$ cat src/rtl/elliptic_curve_structs.sv
//------------------------------------------------------------------------------
// elliptic_curve_structs
// Curve point / scalar types shared by the point-multiplication datapath,
// plus the state encoding of the multiplier-sharing arbiter.
// Revision: 1.0
//------------------------------------------------------------------------------
`default_nettype none

package elliptic_curve_structs;

    localparam int COORD_WIDTH  = 16;
    localparam int SCALAR_WIDTH = 16;

    typedef struct packed {
        logic [COORD_WIDTH-1:0] x;
        logic [COORD_WIDTH-1:0] y;
    } curve_point_t;

    // Point at infinity uses the all-zero encoding.
    localparam curve_point_t inf_point = '{x: '0, y: '0};

    typedef enum logic [1:0] {
        ARB_IDLE   = 2'd0,
        ARB_LAUNCH = 2'd1,
        ARB_WAIT   = 2'd2,
        ARB_RESP   = 2'd3
    } mul_arb_state_t;

endpackage

`default_nettype wire

$ cat src/rtl/rr_arbiter.sv
//------------------------------------------------------------------------------
// rr_arbiter
// Combinational round-robin arbiter: priority starts at ptr and wraps.
// Revision: 1.0
//------------------------------------------------------------------------------
`default_nettype none

module rr_arbiter #(
    parameter int  N  = 4,
    localparam int IW = $clog2(N)
) (
    input  logic [N-1:0]  req,
    input  logic [IW-1:0] ptr,
    output logic [N-1:0]  grant,
    output logic [IW-1:0] grant_idx
);

    logic          found;
    int            pos;
    logic [IW-1:0] idx;

    always_comb begin
        grant     = '0;
        grant_idx = '0;
        found     = 1'b0;
        pos       = 0;
        idx       = '0;
        for (int i = 0; i < N; i++) begin
            pos = (int'(ptr) + i) % N;
            idx = IW'(pos);
            if (!found && req[idx]) begin
                found      = 1'b1;
                grant[idx] = 1'b1;
                grant_idx  = idx;
            end
        end
    end

endmodule

`default_nettype wire

$ cat src/rtl/point_mul_arbiter.sv
//------------------------------------------------------------------------------
// point_mul_arbiter
// Shares one double-and-add point multiplier between NUM_REQ requesters.
// Optional watchdog on the multiplier wait: define MUL_ARB_TIMEOUT_EN.
// Revision: 1.0
//------------------------------------------------------------------------------
`default_nettype none

module point_mul_arbiter
    import elliptic_curve_structs::*;
#(
    parameter int NUM_REQ    = 4,
    parameter int MAX_CYCLES = 4096
) (
    input  logic                                   clk,
    input  logic                                   Reset,
    input  logic [NUM_REQ-1:0]                     req_valid,
    output logic [NUM_REQ-1:0]                     req_ready,
    input  curve_point_t [NUM_REQ-1:0]             req_P,
    input  logic [NUM_REQ-1:0][SCALAR_WIDTH-1:0]   req_k,
    output logic [NUM_REQ-1:0]                     rsp_valid,
    input  logic [NUM_REQ-1:0]                     rsp_ready,
    output curve_point_t                           rsp_R,
    output logic                                   rsp_err,
    output logic                                   busy,
    output logic                                   mul_reset,
    output curve_point_t                           mul_P,
    output logic [SCALAR_WIDTH-1:0]                mul_k,
    input  curve_point_t                           mul_R,
    input  logic                                   mul_done
);

    localparam int IDX_W = $clog2(NUM_REQ);

    mul_arb_state_t     state, next_state;
    logic [NUM_REQ-1:0] grant;
    logic [IDX_W-1:0]   grant_idx;
    logic [IDX_W-1:0]   rr_ptr;
    logic [IDX_W-1:0]   id;
    logic               first_wait;
    logic               req_fire;
    logic               done_ok;
    logic               timeout;
    logic               rsp_fire;

    rr_arbiter #(.N(NUM_REQ)) u_rr (
        .req       (req_valid),
        .ptr       (rr_ptr),
        .grant     (grant),
        .grant_idx (grant_idx)
    );

    assign req_fire = (state == ARB_IDLE) && !Reset && (|grant);
    // Done may still be high from the previous job in the first WAIT cycle.
    assign done_ok  = (state == ARB_WAIT) && !first_wait && mul_done;
    assign rsp_fire = (state == ARB_RESP) && rsp_ready[id];

`ifdef MUL_ARB_TIMEOUT_EN
    localparam int CNT_W = $clog2(MAX_CYCLES + 1);

    logic [CNT_W-1:0] wait_cnt;

    assign timeout = (state == ARB_WAIT) && !done_ok &&
                     (wait_cnt == CNT_W'(MAX_CYCLES - 1));

    always_ff @(posedge clk) begin
        if (Reset) begin
            wait_cnt <= '0;
            rsp_err  <= 1'b0;
        end else begin
            if (state == ARB_LAUNCH) begin
                wait_cnt <= '0;
            end else if (state == ARB_WAIT) begin
                wait_cnt <= wait_cnt + 1'b1;
            end
            if (timeout) begin
                rsp_err <= 1'b1;
            end else if (rsp_fire) begin
                rsp_err <= 1'b0;
            end
        end
    end
`else
    logic [31:0] unused_max_cycles;

    assign unused_max_cycles = 32'(MAX_CYCLES);
    assign timeout           = 1'b0;
    assign rsp_err           = 1'b0;
`endif

    always_ff @(posedge clk) begin
        if (Reset) begin
            state <= ARB_IDLE;
        end else begin
            state <= next_state;
        end
    end

    always_comb begin
        next_state = state;
        req_ready  = '0;
        rsp_valid  = '0;
        mul_reset  = 1'b1;
        busy       = (state != ARB_IDLE);
        case (state)
            ARB_IDLE: begin
                req_ready = Reset ? '0 : grant;
                if (req_fire) begin
                    next_state = ARB_LAUNCH;
                end
            end
            ARB_LAUNCH: begin
                next_state = ARB_WAIT;
            end
            ARB_WAIT: begin
                mul_reset = 1'b0;
                if (done_ok || timeout) begin
                    next_state = ARB_RESP;
                end
            end
            ARB_RESP: begin
                rsp_valid[id] = 1'b1;
                if (rsp_fire) begin
                    next_state = ARB_IDLE;
                end
            end
            default: begin
                next_state = ARB_IDLE;
            end
        endcase
    end

    always_ff @(posedge clk) begin
        if (Reset) begin
            rr_ptr     <= '0;
            id         <= '0;
            mul_P      <= inf_point;
            mul_k      <= '0;
            rsp_R      <= inf_point;
            first_wait <= 1'b0;
        end else begin
            if (req_fire) begin
                mul_P  <= req_P[grant_idx];
                mul_k  <= req_k[grant_idx];
                id     <= grant_idx;
                rr_ptr <= (grant_idx == IDX_W'(NUM_REQ - 1)) ? '0 : grant_idx + 1'b1;
            end
            if (state == ARB_LAUNCH) begin
                first_wait <= 1'b1;
            end else if (state == ARB_WAIT) begin
                first_wait <= 1'b0;
            end
            if (done_ok) begin
                rsp_R <= mul_R;
            end else if (timeout) begin
                rsp_R <= inf_point;
            end
        end
    end

endmodule

`default_nettype wire
$ cat config.mk
export PLATFORM = ihp-sg13g2
export DESIGN_NAME = point_mul_arbiter
export DESIGN_NICKNAME = d
export VERILOG_FILES = /design/src/rtl/elliptic_curve_structs.sv /design/src/rtl/rr_arbiter.sv /design/src/rtl/point_mul_arbiter.sv
export SDC_FILE = /design/constraint.sdc
export NUM_CORES = 1
export LEC_CHECK = 0
export ABC_AREA = 1
export BUFFER_PORTS_ARGS = -buffer_cell sg13g2_buf_2
export CORE_MARGIN = 25
export CORE_UTILIZATION = 46
export CTS_BUF_LIST = sg13g2_buf_4 sg13g2_buf_8
export DETAILED_ROUTE_END_ITERATION = 7
export MAX_ROUTING_LAYER = Metal4
export PLACE_DENSITY = 0.8
export SETUP_SLACK_MARGIN = 0.05
export SLEW_MARGIN = 15
export SYNTH_ARGS = -nofsm -noshare
export SYNTH_HDL_FRONTEND = slang
export SYNTH_SLANG_ARGS = --single-unit
$ cat constraint.sdc
create_clock -name clk -period 1.52 [get_ports clk]
set_input_delay 0.228 -clock clk [delete_from_list [all_inputs] [get_ports clk]]
set_output_delay 0.228 -clock clk [all_outputs]
set_load 0.005 [all_outputs]
==> run summary, run 1 <==
For this design the ratio of total power to cell area is 932.0 mW/mm^2. Setup violations remaining at the end of the flow were counted as 57. The reg-to-reg setup timing slack came out at -250 ps.

The initial cell density of the core came out at 47.34%. The root buffer cell chosen for the clock tree is sg13g2_buf_8. In the layout the commonest cells are sg13g2_buf_2 (343), sg13g2_nand2b_1 (170), sg13g2_nor2_1 (116). The startpoint identified for the worst hold timing path is Reset. The floorplan row count came out at 41. The mean area per synthesized cell is 12.57 um^2. Summed over all layers, the routed wires come to 35950 um.

Derived from the worst setup path, the maximum achievable clock frequency is 560.5 MHz. The cell depth of the worst flop-to-flop path came out at 17. The worst setup path is captured at an output pin. The cell count after synthesis came out at 922. The H-tree depth reported by CTS came out at 4. The final reports fail on fanout limit, setup timing. Cells fill 71.51% of the core in the end. The maximum fanout along the worst path came out at 7.

The number of antenna violations at the first check in global routing is 0. Following the worst setup path forward leads to its endpoint at req_ready[2]. The overall die height came out at 208.7 um. The number of vias per cell is 5.067. The hold violation total from the final report is 0. The number of diodes added for antenna fixing is 0. The slew at the pin closest to its max-slew limit is 187.5 ps. The max-capacitance violation count came out at 0. The type of element launching the critical path is a flip-flop. The area growth from synthesis to layout is 51.05%. The count of buffers added on input and output ports is 324. The clock sink count came out at 87. The worst register-to-register path ends at mul_P[7]$_SDFFE_PP0P_. The fraction of layout instances using a drive strength above 1 came out at 35.77%. The max-fanout violation count came to 1. The worst-case IR drop observed on VDD is 25.91 mV. The number of tapcells is 0. Counting along the longest clock path gives a buffer depth of 2. The flip-flop and latch count after synthesis came out at 87.

The initial detailed-routing violation count is 437. The number of nets in the final layout came out at 1707. The summed instance area of the synthesized netlist is 0.01159 mm^2. The source-to-sink clock delay at the later pin of the worst-skew pair came out at 230 ps.

The length of the first detailed-routing pass in iterations is 4. The overall overflow remaining after global route is 0. The sequential-to-total area share from yosys stat is 36.78%. In the post-route analysis, the smallest setup slack over all paths is -264.2 ps. After layout, the design draws a total of 0.01631 W. The post-synthesis cell type count came out at 28. The detailed router placed 7494 vias in this run. The ratio of final minimum period to clock period came out at 117.4%. The overall routing resource usage is 14.56%. The CTS clock-pin slew for the worst setup and hold paths came out at 30 ps. TritonCTS built the clock tree. The number of clock buffers added by TritonCTS is 17.

The final number of max-transition violations is 0. The area enclosed by the die boundary came out at 0.04356 mm^2. Setup repair after global routing could not meet its margin everywhere. Measured along the x axis, the die boundary spans 208.7 um. The critical path is of the flip-flop to output pin type. The run finished, with violations left. The residual DRC count came out at 0. The routability-driven placement congestion ratio is 0.7566. The final critical-path required period is 1784 ps. The maximum number of pins on one net before global-route repair came out at 17. The number of global-route vias before repair is 7461. The arrival time of data at the critical path endpoint came out at 1560 ps.

The first global-routing pass estimated 50950 um of wire. The core region is 0.02447 mm^2. Across the routed clock network, the largest skew measured is 3.595 ps. The critical path required time came out at 1290 ps. In this run the worst setup path begins at rr_ptr[0]$_SDFFE_PP0P_. The headroom to the max-slew limit came out at 92.52%. The worst register-to-register path begins at rr_ptr[0]$_SDFFE_PP0P_.

In this run the worst hold path is classified as input pin to flip-flop. The worst slack after detailed placement came out at -197.1 ps. For this run, the number of Yosys warnings is 1.

The count of nets left with antenna violations once routing finished came out at 0. Once detailed placement completed, the half-perimeter wirelength came to 29480 um. The total negative setup slack came out at -11610 ps. The final hold slack is 152.4 ps. The library cell used most frequently in the layout, excluding fill and tap cells, is sg13g2_buf_2.

The analysis attributes to cell leakage a power of 572.9 nW. The total I/O pin count is 326. The final routed wire length divided by cell count is 24.31 um.
[registers in the layout, summed over array words and instances, names as in the netlist]
name        count
state           2
rsp_R          32
id              2
mul_P          32
rr_ptr          2
mul_k          16
first_wait      1
[final cells by class]
type                    instances  area [um^2]
inverters                      65        381.0
clock buffers                  17        401.0
fillers                      1219         6973
multi-input cells             703         6251
tie cells                      88        638.7
flip-flops and latches         87         4264
clock inverters                 9        48.99
repair buffers                510         5518
[per-stage QoR]
step | area, um^2 | instances
final | 17500 | 1479
after global routing | 17500 | 1479
after CTS | 17410 | 1478
after detailed placement | 16000 | 1421
after global placement | 16000 | 1421
after floorplan | 12280 | 1008
[cells by family after synthesis]
kind of cell,share of synthesized area (%)
simple gates,41.56
buf+inv,11.27
compound gates,10.01
flops,36.78
xor+xnor,0.2505
other cells,0.1253
[metal layers]
| layer | up-vias | global-route usage [%] | wire, um |
|---|---|---|---|
| Metal5 | - | - | 0 |
| Metal1 | 3978 | - | - |
| Metal4 | 0 | 0.2357 | 1531 |
| Metal2 | 3283 | 25.95 | 18410 |
| Metal3 | 233 | 16.86 | 16010 |
[synth_stat cells (all sizes together)]
cell	number	area [um^2]
dfrbpq	87	4262
nand2	149	1132
nand3	78	707.6
and3	1	12.70
nand2b	180	1687
a221oi	1	14.52
xor2	1	14.52
inv	65	372.0
a21oi	46	428.2
nor2	155	1165
nand4	1	10.89
nor2b	6	54.43
xnor2	1	14.52
tielo	1	7.258
o21ai	79	716.7
nor3	5	45.36
tiehi	1	7.258
buf	65	934.4
[power by group]
| part | internal, W | switching, W |
|---|---|---|
| clock network | 0.000832 | 0.000618 |
| registers | 0.00383 | 0.000173 |
| logic | 0.00552 | 0.00534 |
[how the worst min path moves through the flow]
stage,depth (start not counted),end
2_1_floorplan,2,first_wait$_SDFFE_PP0P_
3_3_place_gp,2,rsp_R[18]$_SDFFE_PP0P_
3_5_place_dp,2,rsp_R[29]$_SDFFE_PP0P_
4_1_cts,2,id[0]$_SDFFE_PP0P_
5_1_grt,2,id[0]$_SDFFE_PP0P_
6_report,2,id[0]$_SDFFE_PP0P_
[critical path, cell delays in order, from the launching register on]
cell and delay, ps:
sg13g2_dfrbpq_2 190, sg13g2_buf_8 90, sg13g2_xnor2_1 140, sg13g2_nand2_1 70, sg13g2_nand2_2 70, sg13g2_nor2_2 110
sg13g2_buf_8 100, sg13g2_nand3_1 90, sg13g2_buf_2 100, sg13g2_buf_1 70, sg13g2_o21ai_1 80, sg13g2_nor2_1 60
sg13g2_nor2_2 60, sg13g2_buf_2 90
[timing repair]
action / CTS / global route
hold buffers: 0 / 0
setup endpoints to repair: 56 / 57
pin swaps: 83 / 49
setup buffers: 34 / 12
resized for setup: 81 / 36
No activity file was read; power rests on OpenSTA's default activity.
==> run 2, diff against run 1 <==
BUFFER_PORTS_ARGS = -buffer_cell sg13g2_buf_4   (was -buffer_cell sg13g2_buf_2)
CORE_UTILIZATION = 55   (was 46)
PLACE_DENSITY = 0.95   (was 0.8)
clock period = 2.2 ns   (was 1.52 ns; I/O delays follow)
==> run 2 against run 1 <==
The flow finishes with violations (fanout limit). Clock power shrank 30%. Flip-flop and latch count is the same. Worst hold slack gained 110 ps. Total power shrank 44%. Non-clock buffer count shrank 88. Worst setup slack gained 490 ps. Clock-buffer cell count is the same. Critical path depth shrank 1. Combinational power shrank 50%. Critical endpoint is now req_ready[3].
==> run summary, run 2 (synthesized netlist as in run 1, its figures left out) <==
In the final layout, the registers with the most flip-flops are mul_P: 32 flops, rsp_R: 32 flops, mul_k: 16 flops. The headroom to the max-slew limit came out at 86.08% (-6.4 points). The slew at the pin closest to its max-slew limit is 349.1 ps (+161.6 ps). The max-fanout violation count came to 1 (unchanged).

The number of antenna violations at the first check in global routing was 0 (unchanged). The max-capacitance violation count is 0 (unchanged). The cell area power density is 534.3 mW/mm^2 (-43%). The type of element launching the critical path is a flip-flop.

The count of buffers inserted at the top-level ports came out at 324 (unchanged). The global-route wire length before repair came to 55760 um (+9.4%). The worst IR drop on VDD came to 10.11 mV (-61%). The number of nets in the final layout came out at 1619 (-5.2%). The maximum clock frequency came out at 507.8 MHz. The remaining antenna violation count came out at 0 (unchanged). The startpoint identified for the worst register-to-register timing path is rr_ptr[0]$_SDFFE_PP0P_. The reg-to-reg setup timing slack is 240 ps (+490 ps). The maximum clock path buffer count came to 2 (unchanged). Setup repair after global routing left no endpoint under its margin. The final routed wire length divided by cell count came out at 27.18 um (+12%).

The area enclosed by the die boundary came out at 0.03808 mm^2 (-13%). The final number of max-transition violations is 0 (unchanged). The total of endpoints with negative setup slack in the final report is 0 (-100%). The arrival time of data at the critical path endpoint is 1640 ps (+80 ps).

The length of the first detailed-routing pass in iterations is 5 (+1). The routability-driven placement congestion ratio is 0.7546 (-0.26%). The kind of end point of the critical path is an output pin. The overall overflow remaining after global route was 0 (unchanged). The endpoint identified for the worst register-to-register timing path is mul_P[13]$_SDFFE_PP0P_.

The die span in x is 195.1 um (-6.5%). The number of stages on the worst hold path is 2 (unchanged). The cell depth of the worst flop-to-flop path came to 17 (unchanged). The number of buffers added for setup after CTS came out at 0 (-100%).

The initial detailed-routing violation count is 633 (+45%). The clock sink count is 87 (unchanged). The final hold slack was 264.0 ps (+111.6 ps). Relative to the synthesized area, the layout overhead comes to 48.84%. The library cells used most frequently in the layout, excluding fill and tap cells, are sg13g2_buf_4 (326), sg13g2_nand2b_1 (170), sg13g2_nor2_1 (144). The clock buffer count from CTS came out at 17 (unchanged). The flow ran to the end, but the final reports show violations. The final standard cell utilization of the core came to 83.10% (+12 points). The checks that failed: fanout limit. The initial cell density of the core is 55.83% (+8.5 points). The number of global-route vias before repair was 7390 (-0.95%). The fraction of layout instances using a drive strength above 1 is 29.04% (-6.7 points). The total routed wirelength came out at 37800 um (+5.1%). The critical path required time was 1870 ps (+580 ps). The residual DRC count was 0 (unchanged). Leaving out fill and tap cells, the most frequent cell in the layout is sg13g2_buf_4. By startpoint and endpoint, the worst setup path is classified as flip-flop to output pin. TritonCTS built the clock tree. The number of tapcells is 0 (unchanged). The total I/O pin count came out at 326 (unchanged).

The via count of the routed design is 7505 (+0.15%). The overall die height is 195.1 um (-6.5%). After layout, the worst path uses 89.51% of the clock period.

The overall routing resource usage is 17.92% (+3.4 points). The worst hold path terminates at mul_P[26]$_SDFFE_PP0P_. The core region area came out at 0.02075 mm^2 (-15%). The leakage power came to 373.2 nW (-35%). The final critical-path required period came out at 1969 ps. The total negative setup slack is 0 ps (+11610 ps).

The number of vias per cell is 5.395 (+6.5%). The hold violation total from the final report is 0 (unchanged). The final clock skew is 5.872 ps (+2.277 ps). The source-to-sink clock delay at the later pin of the worst-skew pair came out at 230 ps (about the same). The number of diodes added for antenna fixing is 0 (unchanged).

The maximum number of pins on one net before global-route repair came out at 17 (unchanged). In this run the clock root is driven by a sg13g2_buf_8. The startpoint identified for the worst hold timing path is Reset.

The H-tree depth reported by CTS came out at 4 (unchanged). The CTS clock-pin slew for the worst setup and hold paths came out at 30 ps (about the same). The tightest min-delay check is of the input pin to flip-flop type. The detailed placement HPWL came out at 31760 um (+7.7%). The maximum fanout along the worst path is 6 (-1). The floorplan row count came out at 38 (-7.3%).
run 2: cell count changes in the layout (fill, tap and decap cells not counted), moves of 3 or more:
cell	before	now
sg13g2_buf_2	343	15
sg13g2_buf_4	13	326
sg13g2_buf_8	54	20
sg13g2_nor2_1	116	144
sg13g2_nor2_2	39	11
sg13g2_buf_1	104	78
sg13g2_nand2_1	107	131
sg13g2_nand2_2	42	18
sg13g2_buf_16	13	0
sg13g2_a21oi_1	38	44
sg13g2_a21oi_2	8	2
sg13g2_nor2b_1	3	6
sg13g2_nor2b_2	3	0
run 2: critical path: stages (launching register included):
cell and delay [ps]:
sg13g2_dfrbpq_1 250, sg13g2_buf_2 140, sg13g2_inv_1 80, sg13g2_nand2_1 50
sg13g2_nor2b_1 30, sg13g2_nor2_1 150, sg13g2_nand3_1 160, sg13g2_nand2_2 100
sg13g2_nand2_2 110, sg13g2_nor2_1 70, sg13g2_inv_1 70, sg13g2_nor2_1 80
sg13g2_buf_4 110
run 2: per-layer routing:
layer   routed length, um  global-route usage (%)  vias up  share of wire [%]
Metal3              16020                   19.24      279                 42
Metal2              20050                   33.57     3426                 53
Metal4               1733                  0.5834        0                4.6
Metal5                  0                       -        -                  0
Metal1                  -                       -     3800                  -
run 2: how the worst max path moves through the flow:
stage / startpoint / end / slack, ps
final: rr_ptr[1]$_SDFFE_PP0P_ / req_ready[3] / 230
after global routing: rr_ptr[1]$_SDFFE_PP0P_ / mul_P[24]$_SDFFE_PP0P_ / 60
after CTS: rr_ptr[0]$_SDFFE_PP0P_ / mul_P[21]$_SDFFE_PP0P_ / 80
after detailed placement: req_valid[1] / mul_k[9]$_SDFFE_PP0P_ / 120
after global placement: req_valid[0] / mul_k[12]$_SDFFE_PP0P_ / 240
after floorplan: req_valid[0] / req_ready[3] / 620
run 2: cell type report:
cell class                 count  area [um^2]
clock buffer                  17        401.0
clock inverter                 9        48.99
fill                         849         3507
inverter                      65        372.0
multi-input combinational    703         6018
sequential                    87         4262
tie                           88        638.7
timing repair buffer         422         5505
run 2: metrics by stage:
stage | total power, W | std cells | cell area (um^2) | setup slack (ps)
after global routing | 0.009887 | 1391 | 17250 | 59.63
after global placement | 0.007892 | 1365 | 16770 | 243.4
after detailed placement | 0.008075 | 1365 | 16770 | 120.3
after floorplan | 0.006811 | 1008 | 12210 | 616.6
final | 0.009214 | 1391 | 17250 | 230.7
after CTS | 0.009134 | 1391 | 17220 | 78.70
run 2: power breakdown:
group          internal [W]  total (W)  switching, W
combinational       0.00221    0.00542       0.00321
sequential          0.00265    0.00279      0.000141
clock              0.000575    0.00101      0.000433
total               0.00543    0.00921       0.00379
run 2: repair_timing:
item,4_1_cts,5_1_grt
setup endpoints to repair,0,48
hold buffers,0,0
gates resized for setup,0,10
==> run 3, diff against run 2 <==
ABC_AREA = 0   (was 1)
CORE_UTILIZATION = 50   (was 55)
PLACE_DENSITY = 0.9   (was 0.95)
==> run 3 against run 2 <==
Clock-buffer cell count unchanged. Largest power group is now registers. Die area up 6.2%. Worst hold slack better by 2.3 ps. The run still ends with fanout limit unresolved.
==> run summary, run 3 <==
The total of endpoints with negative setup slack in the final report came out at 0 (unchanged). The final clock skew is 3.136 ps (-2.736 ps). The Metal4 wire length came to 1205 um (-30%). The number of vias per cell came to 5.831 (+8.1%).

Setup repair after global routing left no endpoint under its margin. The worst stage delay on the critical path came out at 290 ps (+40 ps). The area enclosed by the die boundary is 0.04044 mm^2 (+6.2%). The buffer cell driving the clock tree root is sg13g2_buf_8. The worst setup path is of the flip-flop to output pin kind. The initial detailed-routing violation count is 441 (-30%). The ratio of final minimum period to clock period is 81.64% (-7.9 points).

The leakage power is 472.1 nW (+27%). The class of the most critical hold timing path is input pin to flip-flop. The library cell used most frequently in the layout, excluding fill and tap cells, is sg13g2_buf_4. Walking the worst path, the cells encountered are mux2_1 > nand2_2 > nand4_1 > nor3_1 > buf_4. The proportion of netlist area held by the largest area contributor is 37.34% (+0.56 points). The arrival time of data at the critical path endpoint came out at 1470 ps (-170 ps).

The number of buffer and inverter stages on the critical path was 1 (-3). The most repeated cell in the gate-level netlist after synthesis is sg13g2_o21ai_1. The clock sink count came out at 87 (unchanged). The sequential-to-total area share from yosys stat is 37.34% (+0.56 points).

The initial cell density of the core came out at 51.54% (-4.3 points). The CTS clock-pin slew for the worst setup and hold paths came to 30 ps (about the same). The source-to-sink clock delay at the later pin of the worst-skew pair is 230 ps (about the same). The number of tapcells came out at 0 (unchanged). The maximum number of pins on one net before global-route repair came out at 17 (unchanged). The die span in x came out at 201.1 um (+3.0%). The post-route worst setup slack is 403.8 ps (+173.1 ps). The max-fanout violation count is 1 (unchanged).

The number of global-route vias before repair came to 7460 (+0.95%). The flip-flop and latch count after synthesis was 87 (unchanged). The hold violation total from the final report came out at 0 (unchanged). The total of fill cells in the finished design is 981 (+16%).

The maximum fanout along the worst path is 8 (+2). The total I/O pin count is 326 (unchanged). The run finished, with violations left.

The synthesis warning total came out at 1 (unchanged). The remaining antenna violation count is 0 (unchanged). The count of buffers inserted at the top-level ports came out at 324 (unchanged).

The final critical-path required period was 1796 ps (-173.1 ps). The overall overflow remaining after global route came to 0 (unchanged). The overall die height is 201.1 um (+3.0%). In the final layout, the registers with the most flip-flops are mul_P: 32 flops, rsp_R: 32 flops, mul_k: 16 flops. The critical path required time came out at 1870 ps (about the same). TritonCTS built the clock tree. The residual DRC count came out at 0 (unchanged). The total routed wirelength is 37080 um (-1.9%). The routability-driven placement congestion ratio is 0.7839 (+3.9%). The detailed placement HPWL came to 32030 um (+0.88%).

The top cell family by delay on the critical path is simple AND/OR/NAND/NOR gates. The area used by multi-input combinational logic came to 0.005848 mm^2 (-2.8%). The detailed-routed wire length on Metal3 came out at 18010 um (+12%).

The worst slack after detailed placement came to 336.3 ps (+216.1 ps). The global-route wire length before repair is 53820 um (-3.5%). STA classifies the critical path startpoint as a flip-flop. The max-capacitance violation count came to 0 (unchanged). The summed instance area of the synthesized netlist came out at 0.01141 mm^2 (-1.5%).

The headroom to the max-slew limit is 84.03% (-2.0 points). The count of hold-fix buffers inserted at cts came to 0 (unchanged). The length of the first detailed-routing pass in iterations is 5 (unchanged). The count of instances resized after the clock tree is built came out at 0 (unchanged). On the critical path, the stage with the largest delay is an instance of sg13g2_nand4_1.

The layout overhead on the synthesized area is 48.12%. The H-tree depth reported by CTS came out at 4 (unchanged). The number of buffers added for setup after CTS is 0 (unchanged). The final hold slack is 266.2 ps (+2.252 ps).

The number of diodes added for antenna fixing is 0 (unchanged). The checks that failed: fanout limit. The number of nets in the final layout came out at 1450 (-10%). The mean area per synthesized cell came out at 15.14 um^2 (+20%). In the synthesized netlist the dominant register cell turns out to be sg13g2_dfrbpq_1. By area the synthesized netlist is led by sg13g2_dfrbpq_1 (37%), sg13g2_nand3b_1 (10%), sg13g2_o21ai_1 (7.5%).

The post-synthesis cell type count came out at 33 (+18%). The maximum clock path buffer count is 2 (unchanged). The sequential cell area in the final layout came out at 0.004262 mm^2 (unchanged). The kind of end point of the critical path is an output pin.

The total negative setup slack came out at 0 ps (unchanged). The maximum clock frequency was 556.7 MHz (+9.6%). The cell area power density was 277.1 mW/mm^2 (-48%). The core region area is 0.02215 mm^2 (+6.7%). The clock buffer count from CTS came out at 17 (unchanged).

The fraction of layout instances using a drive strength above 1 came out at 29.21% (+0.17 points). The final number of max-transition violations is 0 (unchanged). The via count of the routed design is 7126 (-5.0%). Of all cell types, the one taking the most synthesized area is sg13g2_dfrbpq_1. The top cell types in the final layout, fill and taps aside, are sg13g2_buf_4 (325), sg13g2_buf_1 (117), sg13g2_o21ai_1 (94). The slew at the pin closest to its max-slew limit is 400.4 ps (+51.30 ps). The floorplan row count is 39 (+2.6%).

The final routed wire length divided by cell count came out at 30.34 um (+12%). The overall routing resource usage came out at 16.56% (-1.4 points). Ranked by instance count, the synthesized netlist is headed by sg13g2_o21ai_1 (94), sg13g2_nand3b_1 (91), sg13g2_a21oi_1 (87), sg13g2_dfrbpq_1 (87), sg13g2_nand2_1 (71).

The cell count after synthesis is 754 (-18%). The routed length on Metal2 is 17860 um (-11%). The number of antenna violations at the first check in global routing was 0 (unchanged). The worst IR drop on VDD is 7.456 mV (-26%).
[run 3: worst reg2reg max path, stage delays in order, from the launching register on]
cell and delay [ps]:
sg13g2_dfrbpq_1 250, sg13g2_nand2_2 140, sg13g2_a221oi_1 250, sg13g2_buf_8 150, sg13g2_buf_2 120, sg13g2_buf_1 140, sg13g2_buf_1 160, sg13g2_o21ai_1 100
sg13g2_a221oi_1 180, sg13g2_or3_1 110
[run 3: power breakdown]
part / internal (W) / switching, W / total, W
Sequential: 0.00240 / 0.0000790 / 0.00247
Clock: 0.000575 / 0.000430 / 0.00101
Combinational: 0.000656 / 0.000549 / 0.00121
[run 3: worst paths after layout]
path | startpoint | end | slack, ps | cells past startpoint
setup reg to reg | rr_ptr[1]$_SDFFE_PP0P_ | mul_k[7]$_SDFFE_PP0P_ | 500 | 9
hold / removal | mul_R[4] | rsp_R[4]$_SDFFE_PP0P_ | 270 | 3
setup / recovery | rr_ptr[1]$_SDFFE_PP0P_ | req_ready[3] | 400 | 5
hold reg to reg | rsp_R[7]$_SDFFE_PP0P_ | rsp_R[7]$_SDFFE_PP0P_ | 300 | 2
[run 3: kinds of logic after synthesis]
| family | after synthesis | share of synthesized area (%) |
|---|---|---|
| simple gates | 319 | 28.88 |
| mux | 3 | 0.6517 |
| buf+inv | 103 | 11.30 |
| flops | 87 | 37.34 |
| other cells | 2 | 0.1272 |
| compound gates | 240 | 21.70 |
[run 3: final cells by class]
cell class                 count  share of cell area [%]
clock buffer                  17                   2.372
multi-input combinational    562                   34.59
inverter                       8                  0.2683
sequential                    87                   25.21
tie                           88                   3.778
clock inverter                 9                  0.2898
timing repair buffer         451                   33.49
[run 3: per-stage QoR]
| step | instance area [um^2] | power (W) | cells | utilization, % |
|---|---|---|---|---|
| after floorplan | 12040 | 0.003097 | 840 | - |
| after global placement | 16460 | 0.003662 | 1196 | 74.30 |
| after detailed placement | 16460 | 0.003688 | 1196 | 74.30 |
| after CTS | 16910 | 0.004690 | 1222 | 76.33 |
| after global routing | 16910 | 0.004868 | 1222 | 76.33 |
| final | 16910 | 0.004685 | 1222 | 76.33 |
[run 3: routing by layer]
layer	track usage [%]	vias to the layer above	part of all wire [%]
Metal1	-	3635	-
Metal2	27.53	3282	48
Metal3	20.40	209	49
Metal4	0.6652	0	3.2
Metal5	-	-	0
